## src/rtl/alarm_trigger.sv

```systemverilog
// Alarm initiator: compares the stored alarm against time-of-day and runs the
// enable/alert_off handshake with alert_counter, adding snooze and dismiss.
module alarm_trigger #(
    parameter int unsigned SNOOZE_MIN = 5,
    parameter int unsigned MAX_SNOOZE = 3
) (
    input  logic       clk,
    input  logic       rst_n,
    input  logic       tick,
    input  logic [4:0] cur_hour,
    input  logic [5:0] cur_min,
    input  logic [5:0] cur_sec,
    input  logic       alarm_on,
    input  logic       alarm_set,
    input  logic [4:0] set_hour,
    input  logic [5:0] set_min,
    input  logic       snooze,
    input  logic       stop,
    input  logic       alert_off,
    output logic       enable,
    output logic       armed,
    output logic       ringing,
    output logic       snoozing,
    output logic [2:0] snooze_cnt
);

    localparam int unsigned HW = 5;
    localparam int unsigned MW = 6;
    localparam int unsigned CW = 3;

    typedef enum logic [2:0] {
        S_IDLE    = 3'd0,
        S_ARMED   = 3'd1,
        S_RINGING = 3'd2,
        S_SNOOZE  = 3'd3,
        S_RELEASE = 3'd4
    } state_t;

    state_t        r_state;
    state_t        w_next;
    logic [HW-1:0] r_al_h;
    logic [MW-1:0] r_al_m;
    logic [HW-1:0] r_tg_h;
    logic [MW-1:0] r_tg_m;
    logic [CW-1:0] r_cnt;
    logic          r_enable;
    logic          r_armed;
    logic          r_ringing;
    logic          r_snoozing;

    logic [HW-1:0] w_al_h_nxt;
    logic [MW-1:0] w_al_m_nxt;
    logic [HW-1:0] w_tg_h_nxt;
    logic [MW-1:0] w_tg_m_nxt;
    logic [CW-1:0] w_cnt_nxt;
    logic          w_match;
    logic [MW:0]   w_sum;
    logic          w_wrap;
    logic [MW-1:0] w_snz_m;
    logic [HW-1:0] w_snz_h;
    logic          w_can_snooze;

    assign w_match = tick && (cur_hour == r_tg_h) && (cur_min == r_tg_m) && (cur_sec == 6'd0);

    // Snoozed target: minutes roll into the hour, hour rolls 23 -> 0.
    assign w_sum        = 7'(r_tg_m) + 7'(SNOOZE_MIN);
    assign w_wrap       = (w_sum >= 7'd60);
    assign w_snz_m      = w_wrap ? 6'(w_sum - 7'd60) : 6'(w_sum);
    assign w_snz_h      = !w_wrap ? r_tg_h : ((r_tg_h == 5'd23) ? 5'd0 : r_tg_h + 5'd1);
    assign w_can_snooze = (r_cnt < 3'(MAX_SNOOZE));

    always_ff @(posedge clk or negedge rst_n) begin
        if (!rst_n) begin
            r_state    <= S_IDLE;
            r_al_h     <= '0;
            r_al_m     <= '0;
            r_tg_h     <= '0;
            r_tg_m     <= '0;
            r_cnt      <= '0;
            r_enable   <= 1'b0;
            r_armed    <= 1'b0;
            r_ringing  <= 1'b0;
            r_snoozing <= 1'b0;
        end else begin
            r_state    <= w_next;
            r_al_h     <= w_al_h_nxt;
            r_al_m     <= w_al_m_nxt;
            r_tg_h     <= w_tg_h_nxt;
            r_tg_m     <= w_tg_m_nxt;
            r_cnt      <= w_cnt_nxt;
            r_enable   <= (w_next == S_RINGING);
            r_armed    <= (w_next == S_ARMED);
            r_ringing  <= (w_next == S_RINGING);
            r_snoozing <= (w_next == S_SNOOZE);
        end
    end

    always_comb begin
        w_next     = r_state;
        w_al_h_nxt = r_al_h;
        w_al_m_nxt = r_al_m;
        w_tg_h_nxt = r_tg_h;
        w_tg_m_nxt = r_tg_m;
        w_cnt_nxt  = r_cnt;
        case (r_state)
            S_IDLE: begin
                if (alarm_on) begin
                    w_next     = S_ARMED;
                    w_tg_h_nxt = r_al_h;
                    w_tg_m_nxt = r_al_m;
                end
                if (alarm_set) begin
                    w_al_h_nxt = set_hour;
                    w_al_m_nxt = set_min;
                    w_tg_h_nxt = set_hour;
                    w_tg_m_nxt = set_min;
                end
            end
            S_ARMED: begin
                if (!alarm_on) begin
                    w_next = S_IDLE;
                end else if (w_match) begin
                    w_next = S_RINGING;
                end
                if (alarm_set) begin
                    w_al_h_nxt = set_hour;
                    w_al_m_nxt = set_min;
                    w_tg_h_nxt = set_hour;
                    w_tg_m_nxt = set_min;
                end
            end
            S_RINGING: begin
                // A snooze at the limit falls through so alert_off still closes.
                if (!alarm_on || stop) begin
                    w_next = S_RELEASE;
                end else if (snooze && w_can_snooze) begin
                    w_next     = S_SNOOZE;
                    w_tg_h_nxt = w_snz_h;
                    w_tg_m_nxt = w_snz_m;
                    w_cnt_nxt  = r_cnt + 3'd1;
                end else if (alert_off) begin
                    w_next = S_RELEASE;
                end
            end
            S_SNOOZE: begin
                if (!alarm_on || stop) begin
                    w_next = S_RELEASE;
                end else if (w_match) begin
                    w_next = S_RINGING;
                end
            end
            S_RELEASE: begin
                if (!alert_off) begin
                    w_next     = alarm_on ? S_ARMED : S_IDLE;
                    w_cnt_nxt  = '0;
                    w_tg_h_nxt = r_al_h;
                    w_tg_m_nxt = r_al_m;
                end
            end
            default: begin
                w_next = S_IDLE;
            end
        endcase
    end

    assign enable     = r_enable;
    assign armed      = r_armed;
    assign ringing    = r_ringing;
    assign snoozing   = r_snoozing;
    assign snooze_cnt = r_cnt;

endmodule

```

## config.mk

```make
export PLATFORM = ihp-sg13g2
export DESIGN_NAME = alarm_trigger
export DESIGN_NICKNAME = d
export VERILOG_FILES = /design/src/rtl/alarm_trigger.sv
export SDC_FILE = /design/constraint.sdc
export NUM_CORES = 1
export LEC_CHECK = 0
export BUFFER_PORTS_ARGS = -buffer_cell sg13g2_buf_2
export CAP_MARGIN = 10
export CORE_MARGIN = 25
export CORE_UTILIZATION = 50
export DETAILED_ROUTE_END_ITERATION = 12
export PLACE_DENSITY = 0.76
export SYNTH_ARGS = -nofsm -noshare
export SYNTH_HDL_FRONTEND = slang
export SYNTH_SLANG_ARGS = --single-unit
```

## constraint.sdc

```tcl
create_clock -name clk -period 3 [get_ports clk]
set_input_delay 0.6 -clock clk [delete_from_list [all_inputs] [get_ports clk]]
set_output_delay 0.6 -clock clk [all_outputs]
set_load 0.05 [all_outputs]
```

* Word-level counts from Yosys, hierarchy flattened
Index checks and enable logic that the tools add are counted.
** Word-level totals
- Bits in registers :: 31
- Bits in latches :: 0
- Bits in writable memories :: 0
- Memory bits (read-only) :: 0
- Bits of input ports :: 36
- Output and inout bits :: 7
- Word-level logic and storage cells :: 77
- Memories :: 0
** Cells by class
- Add/sub/neg operators :: 4
- $mul :: 0
- Div/mod/pow operators :: 0
- Magnitude comparators :: 2
- Equal/unequal tests :: 16
- Shift-type cells :: 0
- Muxes and demuxes :: 31
- Bitwise gates (word level) :: 0
- Reduce and logical (&&, ||, !) cells :: 15
** Operators with widths (number)
- 2-to-1 mux 6 bit :: 7
- 2-to-1 mux 5 bit :: 8
- 2-to-1 mux 3 bit :: 11
- one-hot mux 6 bit (4 select lines) :: 1
- one-hot mux 5 bit (4 select lines) :: 1
- one-hot mux 3 bit (5 select lines) :: 1
- equality test 3 x 2 -> 1 bit (second input constant) :: 4
- inequality test 2 bit (second input constant) :: 5
- adder 6 x 3 -> 7 bit (second input constant) :: 1
- greater-or-equal comparator 7 x 6 -> 1 bit (second input constant) :: 1
- AND reduction 7 bit :: 1
- equality test 3 x 1 -> 1 bit (second input constant) :: 2
- equality test 6 bit :: 1
- logical NOT 6 bit :: 1
- one-hot mux 3 bit (2 select lines) :: 1
- AND reduction 6 bit :: 1
- subtractor 6 bit (second input constant) :: 1
- adder 5 x 1 -> 5 bit (second input constant) :: 1
- equality test 5 bit :: 1
- equality test 5 bit (second input constant) :: 1
- logical AND 1 bit :: 4
- AND reduction 4 bit :: 1
- nonzero test 4 bit :: 1
- adder 3 x 1 -> 3 bit (second input constant) :: 1
- 10 further kinds :: 10

* Longest topological paths before layout
Gate-level depths: netlist of run 1.
- Depth after elaboration :: 8
- Depth in mapped cells :: 8
- Gate-level depth less buffers :: 6

* Worst setup path after synthesis of run 1
OpenSTA, ideal clock, no wires.
- Kind :: input port to flip-flop
- Start point :: input alarm_on
- End point :: register r_tg_h[2]
- Setup time :: 0.123 ns
- Arrival :: 1.339 ns
- Data required time :: 2.877 ns
- Slack :: 1.538 ns
- Stages :: 7
- Buffers on the path :: 1
- Cell sequence :: nor2b_2 -> nand4_1 -> nor3_1 -> o21ai_1 -> buf_4 -> nor3_2 -> a21oi_1
** On the way
- Word-level cells in the longest chain between the ends :: 4
- Elaborated cells between the ends (all ways) :: 5
- Classes of those cells :: 2 x eq/ne; 3 x reduce/logical
** RTL lines
- start, declared :: line 13 : input logic alarm_on,
- logical NOT 1 bit :: line 134 : if (!alarm_on || stop) begin
- logical OR 1 bit :: line 134
- inequality test 2 bit (no source line)
- AND reduction 7 bit (no source line) (*)
- end signal, assigned :: line 88 : r_tg_h <= w_tg_h_nxt;
- end, declared :: line 43 : logic [HW-1:0] r_tg_h;
Mark *: on every way between the ends. The rest lies on a longest branch, timed or not.
A chain may end at the register's enable or synchronous reset.

* Worst setup path in the final report of run 1
- Start point :: input alarm_on
- End point :: register r_tg_h[1]
Same word-level chain as after synthesis.

==> results by group, run 1 <==
Yosys
  • Mapped cell area: 0.00383 sq mm
  • Flops & latches, synth: 31
  • Yosys top cell area share: 39.7%
  • Synth unique cells: 34
  • Main synth FF type: dfrbpq_1
  • Synth warnings: 1
  • Post-Syn Nets: 287
  • Seq/Total Area, Yosys: 39.7%
  • Syn Inst Count: 251
  • Mean post-synth cell area: 15.3 sq um
  • Area leader, netlist: dfrbpq_1
  • Top post-synthesis cells by area: dfrbpq_1 40%, mux2_1 7.1%, a22oi_1 5.7%, o21ai_1 5.2%, nor2_1 4.5%

Die
  • Die Wd: 138 um
  • Die height: 138 um
  • Core Area: 0.00722 sq mm
  • Tap cell count: 0
  • Boundary Pins: 43
  • Starting Density: 53.0%
  • Die outline area: 0.0189 sq mm
  • Row count: 22

GRT
  • Initial antenna violation count: 0
  • Tot GR Track Use: 5.84%
  • Largest net degree at the start of global routing: 9
  • Vias in the first global route: 2075
  • Total grt overflow: 0
  • First-pass GRT wire length: 12.9 mm

Worst setup path
  • Reg2Reg Capture Point: r_tg_h[2]
  • Largest stage delay, worst path: 0.27 ns
  • CP endpoint: r_tg_h[1]
  • WP data required: 3.10 ns
  • Delay-heaviest family, CP: simple AND/OR/NAND/NOR gates
  • Worst Setup Path Type: in -> reg
  • Worst Setup End Kind: register
  • Worst Reg-to-Reg Cells: 6
  • Buf/Inv on CP: 1
  • Worst Setup Start Kind: primary input
  • Crit. path cell count: 7
  • Critical path cell sequence: buf_2, nor2b_2, nand4_1, nor3_1, o21ai_1, a21oi_2, a21o_1
  • CP max FO: 8
  • Reg-to-reg startpoint: r_state[2]
  • Arr. time, crit path: 1.68 ns
  • R2r setup slk: 1.54 ns
  • Setup crit start: alarm_on
  • Crit-path slowest cell: o21ai_1

Timing
  • Least-Margin Pin Slew: 0.483 ns
  • Unrepaired setup endpoints after global routing: false
  • Fin. max-slew vios: 0
  • Fin worst setup slack: 1.43 ns
  • Max-fanout violation count: 0
  • Final period utilization: 52.4%
  • F_max: 636 MHz
  • Clk_skew: 0.00684 ns
  • Relative slew slack: 80.8%
  • Final hold violation count: 0
  • Min Hold Slack: 0.303 ns
  • Final setup viols: 0
  • Setup TNS: 0 ns
  • Min Tclk post-route: 1.57 ns

Clock tree
  • CTS buffer count: 9
  • Sink Count: 31
  • Clk pin slew, worst setup/hold paths: 0.04 ns
  • Post-CTS Setup Bufs: 0
  • Hold_buf cts: 0
  • Clock buffer depth: 2
  • Worst-Skew Late Latency: 0.22 ns
  • H-tree depth: 3
  • Root Buffer: buf_4
  • CTS tree: done
  • Post-CTS resize count: 0

Outcome
  • Status: complete, no violations

Cells and area
  • Design Area, Final: 0.00430 sq mm
  • # diodes: 0
  • Synth-to-layout area growth: 12.2%
  • Share of cells above drive strength 1: 20.0%
  • Final net count: 342
  • Most frequent cells in the layout: 42 x buf_2, 31 x dfrbpq_1, 24 x nor2_1, 22 x o21ai_1, 20 x a22oi_1
  • Commonest non-fill, non-tap cell in the layout: buf_2

Pwr
  • Peak supply drop: 1.49 mV
  • PD cells: 242 mW/mm^2
  • P_leak: 205 nW

Routing
  • Via/cell ratio: 6.58
  • First drt pass iteration count: 4
  • Total number of vias: 2007
  • Residual DRC: 0
  • WL/cell: 25.8 um
  • 1st-iter DRT viols: 200
  • DRT antenna net count: 0
  • Total Wirelength: 7.86 mm

Placement
  • Port bufs: 42
  • Gpl congestion: 0.517
  • Post-DP Area: 0.00416 sq mm
  • DP HPWL: 6.44 mm
  • Dpl ws: 1.23 ns

Hold path
  • Worst Hold Class: reg -> reg
  • HP Start: snooze_cnt[1]

Run
  • Max_cap viols: 0
==> worst min path at each step <==
stage	endpoint	slack (ns)	cells after the start
after floorplan	r_tg_m[1]	0.30	2
after global placement	snooze_cnt[1]	0.29	2
after detailed placement	snooze_cnt[1]	0.30	2
after CTS	snooze_cnt[1]	0.31	2
after global routing	snooze_cnt[1]	0.33	2
final	snooze_cnt[1]	0.30	2
==> Yosys cell counts (6+ instances only) <==
| cell | number |
|---|---|
| a21o_1 | 10 |
| a21oi_1 | 13 |
| a221oi_1 | 8 |
| a22oi_1 | 20 |
| and2_1 | 7 |
| buf_4 | 6 |
| dfrbpq_1 | 31 |
| inv_1 | 18 |
| mux2_1 | 15 |
| nand2_1 | 8 |
| nand2b_1 | 6 |
| nor2_1 | 24 |
| nor2b_1 | 6 |
| nor3_1 | 7 |
| o21ai_1 | 22 |
| xor2_1 | 9 |
==> cell type report <==
class / instances / area [sq um]
multi-input combinational: 188 / 2050
sequential: 31 / 1520
clock buffer: 9 / 131
timing repair buffer: 58 / 497
fill: 399 / 2930
clock inverter: 1 / 5.44
inverter: 18 / 98.0
==> metal layers <==
metal / GRT usage, % / vias to the layer above / wire [um]
Metal5: 0 / - / 0
Metal4: 0.0705 / 0 / 222
Metal3: 9.26 / 50 / 3610
Metal2: 14.6 / 925 / 4030
Metal1: - / 1032 / -
==> sequential cells by signal, summed over array words and instances, names as in the netlist <==
name,count
r_al_h,5
snooze_cnt,3
r_tg_h,5
snoozing,1
armed,1
r_al_m,6
r_tg_m,6
r_state,3
ringing,1
==> tightest hold or removal path: stages (launching register included) <==
cell and delay, ns:
dfrbpq_1 0.19, nand2b_1 0.04, o21ai_1 0.04
==> kinds of logic (layout without fill, tap and decap cells) <==
kind of cell / after synthesis / count (layout) / share of synthesized area [%]
buf+inv: 32 / 86 / 6.87
compound gates: 76 / 76 / 21.4
simple gates: 83 / 83 / 19.6
xor+xnor: 14 / 14 / 5.31
flops: 31 / 31 / 39.7
mux: 15 / 15 / 7.11
==> where the power goes <==
| group | switching (W) | internal [W] |
|---|---|---|
| logic | 0.0000996 | 0.0000923 |
| clock network | 0.0000964 | 0.000110 |
| registers | 0.0000319 | 0.000608 |
| total | 0.000228 | 0.000810 |
==> through the flow <==
stage	power [W]	util (%)	instances
final	0.00104	59.5	305
after CTS	0.00104	59.5	305
after global placement	0.000828	57.6	295
after global routing	0.00108	59.5	305
after floorplan	0.000775	-	251
after detailed placement	0.000834	57.6	295
No activity file was read; power rests on OpenSTA's default activity.
==> inputs of run 2 (changes only) <==
--- a/config.mk
+++ b/config.mk
@@ -10,7 +10,7 @@
 export CORE_MARGIN = 25
 export CORE_UTILIZATION = 50
 export DETAILED_ROUTE_END_ITERATION = 12
-export PLACE_DENSITY = 0.76
+export PLACE_DENSITY = 0.79
 export SYNTH_ARGS = -nofsm -noshare
 export SYNTH_HDL_FRONTEND = slang
 export SYNTH_SLANG_ARGS = --single-unit
==> constraint.sdc (replaced) <==
create_clock -name clk -period 1.35 [get_ports clk]
set_input_delay 0.27 -clock clk [delete_from_list [all_inputs] [get_ports clk]]
set_output_delay 0.27 -clock clk [all_outputs]
set_load 0.05 [all_outputs]
==> run 2 against run 1 <==
Via count up 2.3%. Combinational power up 140%. Core utilization up 2.9 points. Sequential share of layout area down 1.5 points. Setup slack worse by 1.4 ns. Clock-buffer cell count unchanged. Sequential power up 130%. Highest routed layer unchanged.
==> results by group, run 2 (synthesis results as in run 1) <==
Outcome
  • Status: complete, no violations

Worst setup path
  • Delay-heaviest family, CP: simple AND/OR/NAND/NOR gates
  • Critical path cell sequence: xnor2_1, nand4_1, nor4_2, and4_2, mux2_1, a21oi_2
  • WP data required: 1.44 ns
  • Worst Setup Start Kind: register
  • CP max FO: 6
  • Worst Setup Path Type: reg -> reg
  • Arr. time, crit path: 1.38 ns
  • Crit-path slowest cell: nand4_1
  • Buf/Inv on CP: 0
  • Largest stage delay, worst path: 0.23 ns
  • Worst Setup End Kind: register

Routing
  • Total number of vias: 2053
  • Residual DRC: 0
  • Total Wirelength: 8.25 mm
  • Wire length on Metal3: 3.45 mm
  • 1st-iter DRT viols: 160
  • Via/cell ratio: 6.40
  • DRT antenna net count: 0
  • WL/cell: 25.7 um
  • Metal2 Wirelength: 4.59 mm
  • First drt pass iteration count: 4
  • Metal4 Routed Length: 211 um

Clock tree
  • CTS tree: done
  • Sink Count: 31
  • Clk pin slew, worst setup/hold paths: 0.04 ns
  • Root Buffer: buf_4
  • H-tree depth: 3
  • CTS buffer count: 9
  • Clock buffer depth: 2
  • Worst-Skew Late Latency: 0.22 ns

Pwr
  • Overall power: 0.00236 W
  • Peak supply drop: 3.22 mV
  • PD cells: 523 mW/mm^2
  • P_leak: 192 nW

GRT
  • Largest net degree at the start of global routing: 9
  • Initial antenna violation count: 0
  • First-pass GRT wire length: 13.0 mm
  • Vias in the first global route: 2026
  • Tot GR Track Use: 5.95%
  • Total grt overflow: 0

Timing
  • Relative slew slack: 87.1%
  • Final period utilization: 95.8%
  • Min Tclk post-route: 1.29 ns
  • Clk_skew: 0.00522 ns
  • Setup TNS: 0 ns
  • Fin. max-slew vios: 0
  • Final hold violation count: 0
  • F_max: 774 MHz
  • Final setup viols: 0
  • Max-fanout violation count: 0
  • Least-Margin Pin Slew: 0.324 ns
  • Unrepaired setup endpoints after global routing: true

Cells and area
  • Commonest non-fill, non-tap cell in the layout: buf_2
  • FILL cells: 398
  • Final net count: 358
  • Largest registers: r_al_m: 6 flops, r_tg_m: 6 flops
  • # diodes: 0
  • Synth-to-layout area growth: 17.8%
  • Most frequent cells in the layout: 46 x buf_2, 26 x dfrbpq_1, 24 x nor2_1, 23 x buf_1, 22 x o21ai_1
  • Share of cells above drive strength 1: 24.6%

Die
  • Boundary Pins: 43
  • Die height: 138 um
  • Starting Density: 53.0%
  • Die outline area: 0.0189 sq mm
  • Tap cell count: 0
  • Core Area: 0.00722 sq mm
  • Die Wd: 138 um
  • Row count: 22

Placement
  • DP HPWL: 6.51 mm
  • Gpl congestion: 0.499
  • Port bufs: 42

Run
  • Max_cap viols: 0

Hold path
  • Worst Hold Class: in -> reg
[run 2: changes by cell type in the layout (fill, tap and decap cells not counted)]
cell,change
nor3_2,+1
and4_1,-1
a21oi_1,-1
dfrbpq_2,+5
buf_2,+4
nor3_1,-1
buf_8,+2
a21oi_2,+1
nor4_2,+1
nor4_1,-1
buf_1,+7
and4_2,+1
dfrbpq_1,-5
buf_4,+3
[run 2: final timing paths]
path	to	depth (start not counted)	from	slack [ns]
hold / removal	r_al_m[1]	2	set_min[1]	0.26
setup / recovery	snoozing	6	r_tg_m[0]	0.06
min in group asynchronous	r_tg_m[4]	1	rst_n	0.30
hold reg to reg	snooze_cnt[2]	2	snooze_cnt[2]	0.30
max in group asynchronous	r_al_m[1]	2	rst_n	0.73
setup reg to reg	snoozing	6	r_tg_m[0]	0.06
[run 2: area by class of cell]
class | instances | area [sq um] | share of cell area, %
multi-input combinational | 188 | 2070 | 46.0
sequential | 31 | 1530 | 33.9
timing repair buffer | 74 | 675 | 15.0
clock buffer | 9 | 131 | 2.90
inverter | 18 | 98.0 | 2.17
clock inverter | 1 | 5.44 | 0.121
[run 2: worst reg2reg max path: cells and delay by family (launching register included)]
family / cells / stage delay, ns
AO/OA/AOI/OAI: 1 / 0.06
XOR/XNOR: 1 / 0.10
flip-flops: 1 / 0.22
multiplexers: 1 / 0.18
AND/OR/NAND/NOR: 3 / 0.61
[run 2: per-layer routing]
| layer | GRT usage (%) | part of all wire [%] |
|---|---|---|
| Metal2 | 15.5 | 56 |
| Metal3 | 9.04 | 42 |
| Metal4 | 0 | 2.6 |
| Metal5 | 0 | 0 |
[run 2: per-stage QoR]
| stage | cells | utilization (%) | area, sq um | hold WS [ns] | setup WS, ns |
|---|---|---|---|---|---|
| 6_report | 321 | 62.4 | 4510 | 0.260 | 0.0573 |
| 5_1_grt | 321 | 62.4 | 4510 | 0.244 | -0.0190 |
| 4_1_cts | 318 | 61.9 | 4470 | 0.251 | 0.00415 |
| 3_5_place_dp | 306 | 59.5 | 4300 | 0.295 | -0.153 |
| 3_3_place_gp | 306 | 59.5 | 4300 | 0.294 | -0.125 |
| 2_1_floorplan | 251 | - | 3830 | 0.297 | 0.212 |
[run 2: repair_timing]
action / in CTS / in global routing
setup endpoints to repair: 1 / 6
setup buffers: 2 / 3
gates resized for setup: 5 / 5
pin swaps: 3 / 2
hold buffers: 0 / 0
[run 2: power by group]
part	switching, W	internal [W]	total (W)
Sequential	0.0000794	0.00136	0.00144
Clock	0.000215	0.000245	0.000461
Combinational	0.000230	0.000230	0.000460
==> inputs of run 3 (changes only) <==
--- a/config.mk
+++ b/config.mk
@@ -7,6 +7,7 @@
 export LEC_CHECK = 0
 export BUFFER_PORTS_ARGS = -buffer_cell sg13g2_buf_2
 export CAP_MARGIN = 10
+export CORE_ASPECT_RATIO = 1.2
 export CORE_MARGIN = 25
 export CORE_UTILIZATION = 50
 export DETAILED_ROUTE_END_ITERATION = 12
==> run 3 against run 2 <==
Via count decreased by 2.7%. Final area shrank 2.8%. Non-clock buffer count shrank 6. Sequential power hardly changed. Setup slack better by 0.051 ns.
==> results by group, run 3 (synthesis results as in run 1) <==
GRT
  • Largest net degree at the start of global routing: 9
  • First-pass GRT wire length: 12.6 mm
  • Initial antenna violation count: 0
  • Tot GR Track Use: 5.91%
  • Vias in the first global route: 2065
  • Total grt overflow: 0

Pwr
  • P_leak: 197 nW
  • Switch share: 22.2%
  • Clock share of power: 20.0%
  • Combinational power share: 18.6%
  • Switching Power: 0.000516 W
  • Peak supply drop: 3.69 mV
  • Seq pwr share: 61.5%
  • PD cells: 530 mW/mm^2
  • Overall power: 0.00232 W
  • Cell-internal power: 0.00181 W

Placement
  • DP HPWL: 6.30 mm
  • Post-DP Area: 0.00425 sq mm
  • Port bufs: 42
  • Gpl congestion: 0.529

Worst setup path
  • Reg2Reg Capture Point: r_tg_m[4]
  • Arr. time, crit path: 1.34 ns
  • Worst Reg-to-Reg Cells: 8
  • Reg-to-reg startpoint: r_state[0]
  • R2r setup slk: 0.11 ns
  • WP data required: 1.45 ns
  • Worst Setup Start Kind: register
  • Worst Setup End Kind: register
  • Worst Setup Path Type: reg -> reg
  • CP max FO: 8

Die
  • Core Area: 0.00719 sq mm
  • Boundary Pins: 43
  • Starting Density: 53.3%
  • Die outline area: 0.0189 sq mm
  • Row count: 24
  • Die height: 146 um
  • Tap cell count: 0
  • Die Wd: 130 um

Clock tree
  • H-tree depth: 3
  • CTS buffer count: 9
  • Worst-Skew Late Latency: 0.22 ns
  • Post-CTS Setup Bufs: 0
  • CTS tree: done
  • Sink Count: 31
  • Root Buffer: buf_4
  • Clock buffer depth: 2
  • Clk pin slew, worst setup/hold paths: 0.04 ns

Timing
  • Relative slew slack: 89.3%
  • Final hold violation count: 0
  • Unrepaired setup endpoints after global routing: false
  • Fin. max-slew vios: 0
  • Max-fanout violation count: 0
  • Final setup viols: 0
  • Min Hold Slack: 0.248 ns
  • Min Tclk post-route: 1.24 ns
  • Setup TNS: 0 ns
  • Least-Margin Pin Slew: 0.268 ns
  • Clk_skew: 0.00718 ns
  • F_max: 806 MHz
  • Final period utilization: 91.9%

Hold path
  • Worst Hold Path EP: r_al_m[1]
  • Hold path depth: 2
  • Worst Hold Class: in -> reg
  • HP Start: set_min[1]

Cells and area
  • Most frequent cells in the layout: 45 x buf_2, 31 x dfrbpq_1, 24 x nor2_1, 22 x o21ai_1, 22 x buf_1
  • Largest registers: r_al_m: 6 flops, r_tg_m: 6 flops
  • # diodes: 0
  • Final net count: 352
  • Synth-to-layout area growth: 14.5%
  • Commonest non-fill, non-tap cell in the layout: buf_2
  • Share of cells above drive strength 1: 21.0%
  • Design Area, Final: 0.00439 sq mm

Routing
  • Total Wirelength: 7.91 mm
  • Total number of vias: 1997
  • Via/cell ratio: 6.34
  • 1st-iter DRT viols: 170
  • WL/cell: 25.1 um
  • DRT antenna net count: 0
  • First drt pass iteration count: 4
  • Residual DRC: 0

Outcome
  • Status: complete, no violations

Run
  • Max_cap viols: 0
run 3: changes by cell type in the layout (fill, tap and decap cells not counted), moves of 2 or more:
cell and change:
dfrbpq_1 +5, buf_8 -2, buf_4 -2, dfrbpq_2 -5
run 3: metal layers:
metal | track usage [%] | wire, um | vias to the layer above
Metal1 | - | - | 1049
Metal5 | 0 | 0 | -
Metal3 | 9.58 | 3600 | 49
Metal2 | 14.6 | 3990 | 899
Metal4 | 0.0716 | 323 | 0
run 3: stage by stage:
step           setup slack (ns)  utilization [%]  cells
2_1_floorplan             0.212                -    251
3_3_place_gp             0.0602             59.1    305
3_5_place_dp             0.0390             59.1    305
4_1_cts                  0.0894             61.0    315
5_1_grt                 0.00216             61.0    315
6_report                  0.109             61.0    315
run 3: worst max-delay path: stages, from the launching register on:
cell and delay [ns]:
dfrbpq_1 0.29, buf_1 0.15, nor2b_1 0.13, buf_2 0.15
a22oi_1 0.09, nor2_1 0.07, a221oi_1 0.06, o21ai_1 0.07
mux2_1 0.11
run 3: worst max-delay path by stage:
stage             startpoint  cells after the start   endpoint  slack, ns
2_1_floorplan  snooze_cnt[0]                      7  r_tg_h[2]       0.21
3_3_place_gp       alarm_set                      7  r_tg_m[0]       0.06
3_5_place_dp       alarm_set                      7  r_tg_m[4]       0.04
4_1_cts            r_tg_h[1]                      6   snoozing       0.09
5_1_grt           r_state[0]                      8  r_tg_m[5]      0.002
6_report          r_state[0]                      8  r_tg_m[4]       0.11
run 3: what timing repair did:
action	4_1_cts	5_1_grt
endpoints found under the setup margin	0	1
resized for setup	0	1
hold buffers	0	0
run 3: power groups by stage:
stage	Combinational (W)	Sequential, W	Clock [W]
CTS	0.000427	0.00143	0.000476
floorplan	0.000298	0.00142	0
finish	0.000431	0.00143	0.000464
global placement	0.000415	0.00144	0
global route	0.000475	0.00144	0.000525
detailed placement	0.000425	0.00144	0
run 3: area by class of cell:
type / count / area [sq um]
clock buffer: 9 / 131
clock inverter: 1 / 5.44
fill: 383 / 2800
inverter: 18 / 98.0
multi-input combinational: 188 / 2050
sequential: 31 / 1520
timing repair buffer: 68 / 582
